--- src/rtl/anomaly_alarm_filter.sv ---
// Sliding-window anomaly density filter with hysteretic, hold-off debounced alarm,
// sticky software-acknowledged alarm flag and a saturating anomaly event total.
module anomaly_alarm_filter #(
    parameter int WINDOW    = 16,
    parameter int HI_THRESH = 4,
    parameter int LO_THRESH = 1,
    parameter int HOLDOFF   = 8,
    parameter int CNT_W     = 8
) (
    input  logic                         clk,
    input  logic                         reset,
    input  logic                         decision_valid,
    input  logic                         anomaly_in,
    input  logic                         alarm_ack,
    output logic [$clog2(WINDOW+1)-1:0]  window_count,
    output logic                         alarm,
    output logic                         alarm_rise,
    output logic                         alarm_latched,
    output logic [CNT_W-1:0]             event_total
);
    localparam int CW = $clog2(WINDOW + 1);
    localparam int HW = $clog2(HOLDOFF + 1);
    localparam logic [CW-1:0] HI_LIM    = CW'(HI_THRESH);
    localparam logic [CW-1:0] LO_LIM    = CW'(LO_THRESH);
    localparam logic [HW-1:0] HOLD_LAST = HW'(HOLDOFF - 1);

    typedef enum logic [1:0] {IDLE, HOLD, ACTIVE} state_t;

    state_t             state_q, state_d;
    logic [WINDOW-1:0]  history_q, history_d;
    logic [CW-1:0]      count_q, count_d, new_count;
    logic [HW-1:0]      hold_cnt_q, hold_cnt_d;
    logic [CNT_W-1:0]   total_q, total_d;
    logic               rise_q, rise_d;
    logic               latched_q, latched_d;

    // The decision leaving the window is the oldest history bit.
    assign new_count = count_q + {{(CW-1){1'b0}}, anomaly_in}
                               - {{(CW-1){1'b0}}, history_q[WINDOW-1]};

    always_comb begin
        state_d    = state_q;
        history_d  = history_q;
        count_d    = count_q;
        hold_cnt_d = hold_cnt_q;
        total_d    = total_q;
        rise_d     = 1'b0;

        if (decision_valid) begin
            history_d = {history_q[WINDOW-2:0], anomaly_in};
            count_d   = new_count;
            if (anomaly_in && (total_q != {CNT_W{1'b1}})) begin
                total_d = total_q + 1'b1;
            end

            unique case (state_q)
                IDLE: begin
                    if (new_count >= HI_LIM) begin
                        state_d    = HOLD;
                        hold_cnt_d = '0;
                        rise_d     = 1'b1;
                    end
                end
                HOLD: begin
                    // Falling density is ignored until the hold-off period expires.
                    hold_cnt_d = hold_cnt_q + 1'b1;
                    if (hold_cnt_q == HOLD_LAST) begin
                        state_d = (new_count <= LO_LIM) ? IDLE : ACTIVE;
                    end
                end
                ACTIVE: begin
                    if (new_count <= LO_LIM) begin
                        state_d = IDLE;
                    end
                end
                default: state_d = IDLE;
            endcase
        end

        // A new rise takes priority over a simultaneous acknowledge.
        if (rise_d) begin
            latched_d = 1'b1;
        end else if (alarm_ack) begin
            latched_d = 1'b0;
        end else begin
            latched_d = latched_q;
        end
    end

    always_ff @(posedge clk) begin
        if (reset) begin
            state_q    <= IDLE;
            history_q  <= '0;
            count_q    <= '0;
            hold_cnt_q <= '0;
            total_q    <= '0;
            rise_q     <= 1'b0;
            latched_q  <= 1'b0;
        end else begin
            state_q    <= state_d;
            history_q  <= history_d;
            count_q    <= count_d;
            hold_cnt_q <= hold_cnt_d;
            total_q    <= total_d;
            rise_q     <= rise_d;
            latched_q  <= latched_d;
        end
    end

    assign window_count  = count_q;
    assign alarm         = (state_q != IDLE);
    assign alarm_rise    = rise_q;
    assign alarm_latched = latched_q;
    assign event_total   = total_q;
endmodule

--- config.mk ---
export PLATFORM = asap7
export DESIGN_NAME = anomaly_alarm_filter
export DESIGN_NICKNAME = d
export VERILOG_FILES = /design/src/rtl/anomaly_alarm_filter.sv
export SDC_FILE = /design/constraint.sdc
export NUM_CORES = 1
export LEC_CHECK = 0
export BUFFER_PORTS_ARGS = -buffer_cell BUFx3_ASAP7_75t_R
export CAP_MARGIN = 20
export CORE_UTILIZATION = 45
export CORNER = BC
export CTS_CLUSTER_SIZE = 12
export DETAILED_ROUTE_END_ITERATION = 7
export HOLD_SLACK_MARGIN = 10.0
export PLACE_DENSITY = 0.71
export SLEW_MARGIN = 10
export SYNTH_ARGS = -nofsm -noshare
export SYNTH_HDL_FRONTEND = slang
export SYNTH_SLANG_ARGS = --single-unit
--- constraint.sdc ---
# times in ps, capacitances in fF
create_clock -name clk -period 590 [get_ports clk]
set_input_delay 118 -clock clk [delete_from_list [all_inputs] [get_ports clk]]
set_output_delay 118 -clock clk [all_outputs]
set_load 5 [all_outputs]
==> key figures, run 1 <==
Status
  • Status: finished clean

Setup path
  • Reg2Reg Setup Slack: 320 ps
  • Startpoint types: input port
  • WS Path Type: input port to flop
  • Worst Path Required: 618 ps
  • R2r endpoint: alarm_latched
  • Register-to-Register Path Depth: 8
  • CP max FO: 6
  • WP buf/inv: 1
  • Worst Path Arrival: slightly above 300 ps
  • Family with the most delay on the worst path: compound AO/OA/AOI/OAI gates
  • Critical path depth in cells: 8
  • CP Cell Sequence: BUFx3 -> AND2x2 -> FAx1 -> XNOR2x2 -> AOI221x1 -> OA211x2 -> OR3x2 -> AOI21x1
  • Slowest stage delay, CP: roughly 39 ps
  • Critical Path End Type: flop
  • Critical R2R Launch: window_count[0]
  • Worst Setup EP: alarm_latched
  • Crit path from: anomaly_in
  • Slowest CP cell: FAx1

Logic synthesis
  • Mapped Avg Cell Area: 0.1319 sq um
  • Mapped Cells: 202
  • Largest family of logic cells by synthesized area: simple AND/OR/NAND/NOR gates
  • Adder-Cell Fraction of Synth Area: 0.7663%
  • Synth Flop Type: DFFHQNx1
  • Synth top area cells: DFFHQNx1, OA211x2, NAND2x1, INVx1, AOI211x1
  • Synth async-reset ratio: 0%
  • Xor-xnor portion of the synthesized cell area: under 10%
  • Post-synthesis share of cell area spent on and, or, nand and nor gates: 24.03%
  • Library cells used by synthesis: 35
  • Cell area after synthesis: 26.64 sq um
  • Synth Warn #: 1
  • Area share of the largest cell type after synthesis: 40.50%
  • Post-synthesis compound-gate area fraction: 21.13%
  • Yosys reg bits: 37
  • Cell taking the most area after synthesis: DFFHQNx1
  • Syn_nets: between 200 and 250
  • Sequential share of the synthesized area: 40.50%

Floorplanning
  • Core region area: 57.56 sq um
  • Die W: 9.693 um
  • Starting density of the core: ~46%
  • I/O pin cnt: 21
  • Die Height: 9.693 um
  • Die area: ~94 sq um
  • Placement Rows: 28

Timing
  • Final setup viols: 0
  • Max Slew Vio Count: 0
  • Normalized max-slew margin: 63.26%
  • PnR worst setup slack: between 300 and 400 ps
  • RSZ-0062 raised after global routing: false
  • Slew @ Worst Pin: 117.6 ps
  • FMAX: 3534 MHz
  • Period utilisation layout: a little under half
  • Post-Route Setup TNS: 0 ps
  • Clock Skews: 3.531 ps
  • Final worst path period need: 282.9 ps
  • Final hold vios: 0

Place
  • HPWL Detailed: 268.1 um
  • Placed insts: 267
  • GP Congestion: 0.5229
  • DP Worst Slack: ~260 ps
  • Buffers on Ports: 20

Detailed routing
  • Vias: 1707
  • DRC: 0
  • Via density: 6.207
  • Routed wire length: 383 um
  • 1st-iter DRT viols: 42
  • Routed length per instance: 1.393 um
  • Drt first pass iters: 3
  • Routed Antenna Nets: 0

Power
  • Leakage power: 0.01820 uW
  • Worst vdd ir: 0.001609 V
  • PwrDens: 7265 nW/um^2

Clock tree
  • H-tree levels: 2
  • Post-CTS resize count: 0
  • Worst-Skew Late Latency: slightly below 40 ps
  • TritonCTS Buffers: 5
  • Clock Sink Count: 37
  • Cts hold-fix bufs: 0
  • Clock transition at path regs: 27 ps
  • CTS tree: built
  • CTS Root Cell: BUFx2
  • CTS max path bufs: 2
  • Post-CTS setup buffer count: 0

Global routing
  • Grt ovf: 0
  • Total track usage: 5.212%
  • Vias in the first global route: 1515
  • First-pass GRT wire length: 650 um
  • Largest net degree at the start of global routing: 28

Final layout
  • Final-stage net count: 224
  • Area delta synth->final: 12.15%
  • Final cell count without fillers: 275
  • ANT cells: 0
  • Share of layout cells above drive strength 1: 36.99%

Job
  • Max-cap violations: 0

Worst hold path
  • Hold crit path type: flop to flop
==> area by class of cell <==
class | count | area [sq um]
clock buffer | 7 | 0.7144
clock inverter | 1 | 0.1021
fill | 321 | 27.69
inverter | 33 | 1.677
multi-input combinational | 121 | 13.21
sequential | 37 | 10.79
tap | 56 | 1.633
timing repair buffer | 20 | 1.750
==> cells in the final DEF (no fill, tap or decap), types with 2 or more instances in the layout <==
cell      synthesis  final
DFFHQNx1         37     37
INVx1            27     27
NAND2x1          22     22
OA211x2          20     20
BUFx3             1     20
AND3x1            9      9
OR3x1             7      7
AND2x2            6      6
OA21x2            6      6
AOI21x1           6      6
OR2x2             6      6
OR4x1             5      5
AO21x1            5      5
AOI211x1          5      5
BUFx2             8      5
NOR2x1            4      4
XNOR2x2           4      4
INVx2             3      3
INVx5             1      2
NAND2x2           2      2
AOI221x1          2      2
OR5x1             2      2
==> through the flow <==
| stage | instance area (sq um) | util (%) | power (uW) | hold WS (ps) |
|---|---|---|---|---|
| floorplan | 26.64 | - | 152.3 | 40.26 |
| global placement | 29.06 | 50.48 | 158.2 | 41.28 |
| detailed placement | 29.06 | 50.48 | 158.4 | 41.57 |
| CTS | 29.87 | 51.90 | 217.9 | 42.64 |
| global route | 29.87 | 51.90 | 222.8 | 44.48 |
| finish | 29.87 | 51.90 | 217.0 | 42.19 |
==> cell usage after synthesis (all sizes together), types with 2 or more instances <==
| cell | number |
|---|---|
| DFFHQN | 37 |
| INV | 33 |
| NAND2 | 24 |
| OA211 | 20 |
| BUF | 11 |
| AND3 | 9 |
| OR3 | 8 |
| AND2 | 6 |
| AOI21 | 6 |
| OA21 | 6 |
| OR2 | 6 |
| AO21 | 5 |
| AOI211 | 5 |
| OR4 | 5 |
| XNOR2 | 5 |
| NOR2 | 4 |
| AND4 | 2 |
| AOI221 | 2 |
| OR5 | 2 |
==> layer usage <==
metal | up-vias | track usage (%) | routed length, um
M4 | 16 | 2.278 | 26
M3 | 62 | 9.206 | 175
M6 | 0 | 0 | 0
M7 | - | 0 | 0
M1 | 705 | - | -
M5 | 0 | 1.715 | 11
M2 | 924 | 12.39 | 169
==> cells by family (layout without fill, tap and decap cells) <==
family,Yosys count,after routing
flops,37,37
compound gates,46,46
fa+ha+maj,1,1
xor+xnor,6,6
simple gates,68,68
buf+inv,44,61
==> flip-flops by register name, indices dropped and copies added (netlist names) <==
register,cells
state_q,2
hold_cnt_q,4
history_q,16
window_count,5
alarm_latched,1
event_total,8
alarm_rise,1
==> power by group <==
| group | switching, uW | leakage (uW) | internal [uW] | total, uW |
|---|---|---|---|---|
| Clock | 34.0 | 0.000614 | 28.4 | 62.5 |
| Combinational | 22.9 | 0.0116 | 21.7 | 44.6 |
| Sequential | 8.35 | 0.00602 | 102 | 110 |
| Total | 65.3 | 0.0182 | 152 | 217 |
==> worst reg2reg max path, delay by kind of cell, from the launching register on <==
family	cells	stage delay, ps
xor+xnor	2	62
flops	1	56
compound gates	3	55
simple gates	2	48
fa+ha+maj	1	39
==> worst min path at each step <==
stage	from	to	cells past startpoint
global placement	event_total[7]	event_total[7]	1
detailed placement	event_total[7]	event_total[7]	1
floorplan	event_total[7]	event_total[7]	1
global route	event_total[7]	event_total[7]	1
CTS	event_total[7]	event_total[7]	1
finish	event_total[7]	event_total[7]	1
Note: power is estimated with default switching activity, not from simulation.
==> run 2, diff against run 1 <==
- clock period: 590 -> 272 ps (I/O delays scaled with it)
==> key figures, run 2 (synthesis results as in run 1) <==
Floorplanning
  • Core region area: 57.56 sq um (unchanged)
  • Die Height: 9.693 um (unchanged)
  • Die area: 93.95 sq um (unchanged)
  • I/O pin cnt: 21 (unchanged)
  • Die W: 9.693 um (unchanged)
  • Placement Rows: 28 (unchanged)
  • Starting density of the core: 46.28% (unchanged)

Detailed routing
  • 1st-iter DRT viols: 17 (was 42)
  • Routed Antenna Nets: 0 (unchanged)
  • DRC: 0 (unchanged)
  • Vias: 1707 (unchanged)
  • Routed length per instance: 1.401 um (was 1.393 um)
  • Via density: 6.118 (was 6.207)
  • Routed wire length: 391 um (was 383 um)
  • Drt first pass iters: 3 (unchanged)

Clock tree
  • TritonCTS Buffers: 5 (unchanged)
  • Post-CTS setup buffer count: 0 (unchanged)
  • CTS max path bufs: 2 (unchanged)
  • Cts hold-fix bufs: 0 (unchanged)
  • CTS tree: built (unchanged)
  • Clock Sink Count: 37 (unchanged)
  • Clock transition at path regs: 27 ps (about the same)
  • Post-CTS resize count: 0 (unchanged)
  • H-tree levels: 2 (unchanged)
  • Worst-Skew Late Latency: 39 ps (about the same)
  • CTS Root Cell: BUFx2 (unchanged)

Timing
  • Period utilisation layout: 95.01%
  • Final setup viols: 0 (unchanged)
  • Max Slew Vio Count: 0 (unchanged)
  • Slew @ Worst Pin: 116.3 ps (was 117.6 ps)
  • Final hold vios: 0 (unchanged)
  • Final worst path period need: 258.4 ps
  • FMAX: 3870 MHz
  • Clock Skews: 3.795 ps (was 3.531 ps)
  • Post-Route Setup TNS: 0 ps (unchanged)
  • RSZ-0062 raised after global routing: false (unchanged)
  • Normalized max-slew margin: 63.67% (was 63.26%)
  • PnR worst setup slack: 13.58 ps (was 307.1 ps)

Final layout
  • ANT cells: 0 (unchanged)
  • Most common cell after layout, fill and taps aside: DFFHQNx1 (unchanged)
  • Final cell count without fillers: 279 (was 275)
  • Final-stage net count: 228 (was 224)
  • Largest register FFs: 16 (unchanged)
  • Share of layout cells above drive strength 1: 38.12% (was 36.99%)
  • Area delta synth->final: 14.12% (was 12.15%)
  • Biggest register: history_q (unchanged)
  • Commonest non-fill, non-tap cells in the layout: DFFHQNx1, INVx1, BUFx3 (was DFFHQNx1, INVx1, NAND2x1)

Setup path
  • CP max FO: 6 (unchanged)
  • Critical Path End Type: flop (unchanged)
  • Critical R2R Launch: history_q[15] (was window_count[0])
  • WP buf/inv: 0 (was 1)
  • R2r endpoint: alarm_latched (unchanged)
  • Slowest stage delay, CP: 52 ps (was 39 ps)
  • Startpoint types: flop (was input port)
  • Register-to-Register Path Depth: 8 (unchanged)
  • WS Path Type: flop to flop (was input port to flop)
  • Reg2Reg Setup Slack: 14 ps (was 320 ps)
  • Worst Path Required: 301 ps (was 618 ps)
  • Worst Path Arrival: 288 ps (was 311 ps)
  • Family with the most delay on the worst path: XOR/XNOR gates (was compound AO/OA/AOI/OAI gates)
  • Slowest CP cell: DFFHQNx1 (was FAx1)
  • CP Cell Sequence: XOR2x2 -> AND2x2 -> FAx1 -> XNOR2x2 -> AOI221x1 -> OA211x2 -> OR3x2 -> AOI21x1 (was BUFx3 -> AND2x2 -> FAx1 -> XNOR2x2 -> AOI221x1 -> OA211x2 -> OR3x2 -> AOI21x1)

Worst hold path
  • Hold wc startpoint: reset (was event_total[7])
  • Hold path endpoint: event_total[7] (unchanged)
  • Hold crit path type: input port to flop (was flop to flop)
  • Hold-critical path depth: 2 (was 1)

Global routing
  • Largest net degree at the start of global routing: 28 (unchanged)
  • Vias in the first global route: 1553 (was 1515)
  • Total track usage: 5.377% (was 5.212%)
  • First-pass GRT wire length: 673 um (was 650 um)
  • Grt ovf: 0 (unchanged)

Power
  • Worst vdd ir: 0.003073 V (was 0.001609 V)
  • PwrDens: 16290 nW/um^2 (was 7265 nW/um^2)
  • Sw Pwr: 141.9 uW (was 65.25 uW)
  • Leakage power: 0.01874 uW (was 0.01820 uW)
  • Internal: 353.3 uW (was 151.8 uW)
  • Switching Fraction: 28.65% (was 30.06%)
  • Share of power burned in the clock network: 32.0% (was 28.8%)
  • Register share of total power: 47.5% (was 50.7%)
  • Share of power burned in combinational logic: 20.5% (about the same)

Place
  • GP Congestion: 0.5338 (was 0.5229)
  • Buffers on Ports: 20 (unchanged)
  • DP Worst Slack: 11.33 ps (was 264.7 ps)
  • HPWL Detailed: 281.5 um (was 268.1 um)
  • Placed insts: 271 (was 267)

Job
  • Max-cap violations: 0 (unchanged)

Status
  • Status: finished clean (unchanged)
run 2: how the worst max path moves through the flow:
stage / startpoint / endpoint / slack (ps) / depth (start not counted)
finish: history_q[15] / alarm_latched / 14 / 8
global route: history_q[15] / state_q[0] / 7 / 8
CTS: history_q[15] / state_q[0] / 13 / 8
detailed placement: anomaly_in / alarm_rise / 11 / 8
global placement: anomaly_in / alarm_rise / 15 / 8
floorplan: window_count[0] / alarm_rise / 18 / 8
run 2: power by group through the flow:
stage          Sequential (uW)  Clock (uW)  Combinational (uW)
2_1_floorplan              238           0                92.6
3_3_place_gp               243           0                 101
3_5_place_dp               243           0                 102
4_1_cts                    235         160                 102
5_1_grt                    236         167                 106
6_report                   235         159                 101
run 2: routing by layer:
metal  wire length [um]  vias to the layer above  track usage, %
M1                    -                      713               -
M5                   13                        0           2.199
M6                    0                        0               0
M4                   25                       18           1.771
M3                  175                       78           9.629
M2                  177                      898           12.78
M7                    0                        -               0
run 2: final cells by class:
cell class | count | area, sq um
clock buffer | 7 | 0.9185
clock inverter | 1 | 0.07290
fill | 301 | 27.16
inverter | 33 | 1.677
multi-input combinational | 121 | 13.21
sequential | 37 | 10.79
tap | 56 | 1.633
timing repair buffer | 24 | 2.100
run 2: per-stage QoR:
step	total power [uW]	instance area [sq um]	utilization, %	hold WS, ps
2_1_floorplan	330.4	26.64	-	40.26
3_3_place_gp	344.9	29.41	51.09	41.28
3_5_place_dp	345.3	29.41	51.09	41.78
4_1_cts	498.0	30.40	52.81	28.08
5_1_grt	508.9	30.40	52.81	26.07
6_report	495.2	30.40	52.81	28.56
==> run 3, diff against run 2 <==
- PLACE_DENSITY: 0.71 -> default
- PLACE_DENSITY_LB_ADDON: default -> 0.05
- clock period: 272 -> 210 ps (I/O delays scaled with it)
==> key figures, run 3 (synthesis results as in run 1) <==
Status
  • Status: finished with violations (was finished clean)
  • Failing checks: negative setup slack

Power
  • Switching Fraction: 28.24% (was 28.65%)
  • PwrDens: 20620 nW/um^2 (was 16290 nW/um^2)
  • Register share of total power: 46.7% (was 47.5%)
  • Internal: 467.2 uW (was 353.3 uW)
  • Worst vdd ir: 0.006159 V (was 0.003073 V)
  • Share of power burned in the clock network: 30.5% (was 32.0%)
  • Sw Pwr: 183.9 uW (was 141.9 uW)
  • Share of power burned in combinational logic: 22.8% (was 20.5%)
  • Leakage power: 0.02013 uW (was 0.01874 uW)

Global routing
  • Grt ovf: 0 (unchanged)
  • Vias in the first global route: 1700 (was 1553)
  • Total track usage: 5.795% (was 5.377%)
  • M2 GRT Util: 13.33% (was 12.78%)
  • M3 Use GR: 11.13% (was 9.629%)
  • Largest net degree at the start of global routing: 25 (was 28)
  • Most Crowded Layer GR: M2 (unchanged)
  • First-pass GRT wire length: 726 um (was 673 um)
  • GR Util M4: 1.603% (was 1.771%)

Clock tree
  • CTS tree: built (unchanged)
  • H-tree levels: 2 (unchanged)
  • Post-CTS resize count: 0 (unchanged)
  • Worst-Skew Late Latency: 39 ps (about the same)
  • CTS max path bufs: 2 (unchanged)
  • CTS Root Cell: BUFx2 (unchanged)
  • Clock transition at path regs: 28 ps (was 27 ps)
  • TritonCTS Buffers: 5 (unchanged)
  • Clock Sink Count: 37 (unchanged)

Place
  • GP Congestion: 0.5428 (was 0.5338)
  • Buffers on Ports: 20 (unchanged)
  • HPWL Detailed: 305.6 um (was 281.5 um)
  • Placed insts: 282 (was 271)

Timing
  • PnR worst setup slack: -24.83 ps (was 13.58 ps)
  • Slew @ Worst Pin: 67.40 ps (was 116.3 ps)
  • FMAX: 4258 MHz (was 3870 MHz)
  • Final worst path period need: 234.8 ps (was 258.4 ps)
  • Period utilisation layout: 111.8% (was 95.01%)
  • Worst Hold Slack: 15.80 ps (was 28.56 ps)
  • Final hold vios: 0 (unchanged)
  • Final setup viols: 9 (was 0)
  • Max Slew Vio Count: 0 (unchanged)
  • RSZ-0062 raised after global routing: true (was false)
  • Clock Skews: 4.356 ps (was 3.795 ps)
  • Normalized max-slew margin: 78.94% (was 63.67%)

Setup path
  • Reg2Reg Setup Slack: -25 ps (was 14 ps)
  • Startpoint types: flop (unchanged)
  • Worst Path Arrival: 265 ps (was 288 ps)
  • Family with the most delay on the worst path: compound AO/OA/AOI/OAI gates (was XOR/XNOR gates)
  • Critical Path End Type: flop (unchanged)
  • Worst Path Required: 240 ps (was 301 ps)
  • Slowest CP cell: DFFHQNx1 (unchanged)
  • Slowest stage delay, CP: 46 ps (was 52 ps)
  • CP max FO: 6 (unchanged)
  • CP Cell Sequence: XOR2x2 -> AND2x4 -> FAx1 -> BUFx3 -> XNOR2x2 -> AOI221x1 -> OA211x2 -> OR3x2 -> AOI21x1 (was XOR2x2 -> AND2x2 -> FAx1 -> XNOR2x2 -> AOI221x1 -> OA211x2 -> OR3x2 -> AOI21x1)
  • WP buf/inv: 1 (was 0)
  • WS Path Type: flop to flop (unchanged)

Floorplanning
  • Core region area: 57.56 sq um (unchanged)
  • Die Height: 9.693 um (unchanged)
  • Die W: 9.693 um (unchanged)
  • Die area: 93.95 sq um (unchanged)
  • I/O pin cnt: 21 (unchanged)
  • Starting density of the core: 46.28% (unchanged)
  • Placement Rows: 28 (unchanged)

Detailed routing
  • Via density: 6.121 (was 6.118)
  • Vias: 1775 (was 1707)
  • M4 wire len: 21 um (was 25 um)
  • 1st-iter DRT viols: 35 (was 17)
  • Routed wire length: 423 um (was 391 um)
  • M3 WL: 208 um (was 175 um)
  • DRT M2 WL: 181 um (was 177 um)
  • Routed length per instance: 1.459 um (was 1.401 um)
  • Routed Antenna Nets: 0 (unchanged)
  • Drt first pass iters: 3 (unchanged)
  • DRC: 0 (unchanged)

Worst hold path
  • Hold crit path type: input port to flop (unchanged)

Final layout
  • Most common cell after layout, fill and taps aside: DFFHQNx1 (unchanged)
  • ANT cells: 0 (unchanged)
  • Largest register FFs: 16 (unchanged)
  • Commonest non-fill, non-tap cells in the layout: DFFHQNx1, BUFx3, INVx1 (was DFFHQNx1, INVx1, BUFx3)
  • Biggest register: history_q (unchanged)
  • Final cell count without fillers: 290 (was 279)
  • Final-stage net count: 240 (was 228)
  • Area delta synth->final: 18.50% (was 14.12%)
  • Share of layout cells above drive strength 1: 41.45% (was 38.12%)

Job
  • Max-cap violations: 0 (unchanged)
[run 3: cell type report]
type                            instances  area [sq um]
Multi-Input combinational cell        121         13.27
Clock buffer                            7        0.9185
Timing Repair Buffer                   36         3.266
Inverter                               33         1.677
Fill cell                             303         26.00
Tap cell                               56         1.633
Sequential cell                        37         10.80
[run 3: what timing repair did]
action | in CTS | in global routing
pin swaps | 1 | 1
setup endpoints to repair | 9 | 9
hold buffers | 0 | 0
setup buffers | 1 | 0
[run 3: per-layer routing]
layer | vias to the layer above | part of all wire, %
M7 | - | 0
M6 | 0 | 0
M5 | 0 | 2.8
M4 | 14 | 5.0
M3 | 65 | 49
M2 | 960 | 43
M1 | 736 | -
[run 3: per-stage QoR]
stage	utilization (%)	instance area (sq um)	setup slack [ps]	TNS [ps]	power, uW
after floorplan	-	26.71	-36.95	-260.2	428.8
after CTS	54.84	31.57	-24.92	-174.2	653.6
after detailed placement	53.09	30.56	-27.75	-193.3	461.2
after global routing	54.84	31.57	-32.17	-230.1	667.3
after global placement	53.09	30.56	-24.48	-166.0	460.0
final	54.84	31.57	-24.83	-175.2	651.0
[run 3: path summary, 6_finish.rpt]
kind | from | to | cells past startpoint
max | history_q[15] | alarm_latched | 9
min reg2reg | event_total[7] | event_total[7] | 1
min | reset | state_q[0] | 2
max reg2reg | history_q[15] | alarm_latched | 9
[run 3: power by group through the flow]
stage	Clock [uW]	Combinational [uW]	Sequential, uW
6_report	199	148	304
3_3_place_gp	0	146	314
2_1_floorplan	0	121	308
5_1_grt	207	155	306
4_1_cts	200	149	304
3_5_place_dp	0	147	314
[run 3: worst reg2reg max path: stages (launching register included)]
cell      delay [ps]
DFFHQNx1          46
XOR2x2            28
AND2x4            14
FAx1              12
BUFx3             21
XNOR2x2           22
AOI221x1          11
OA211x2           31
OR3x2             32
AOI21x1           10
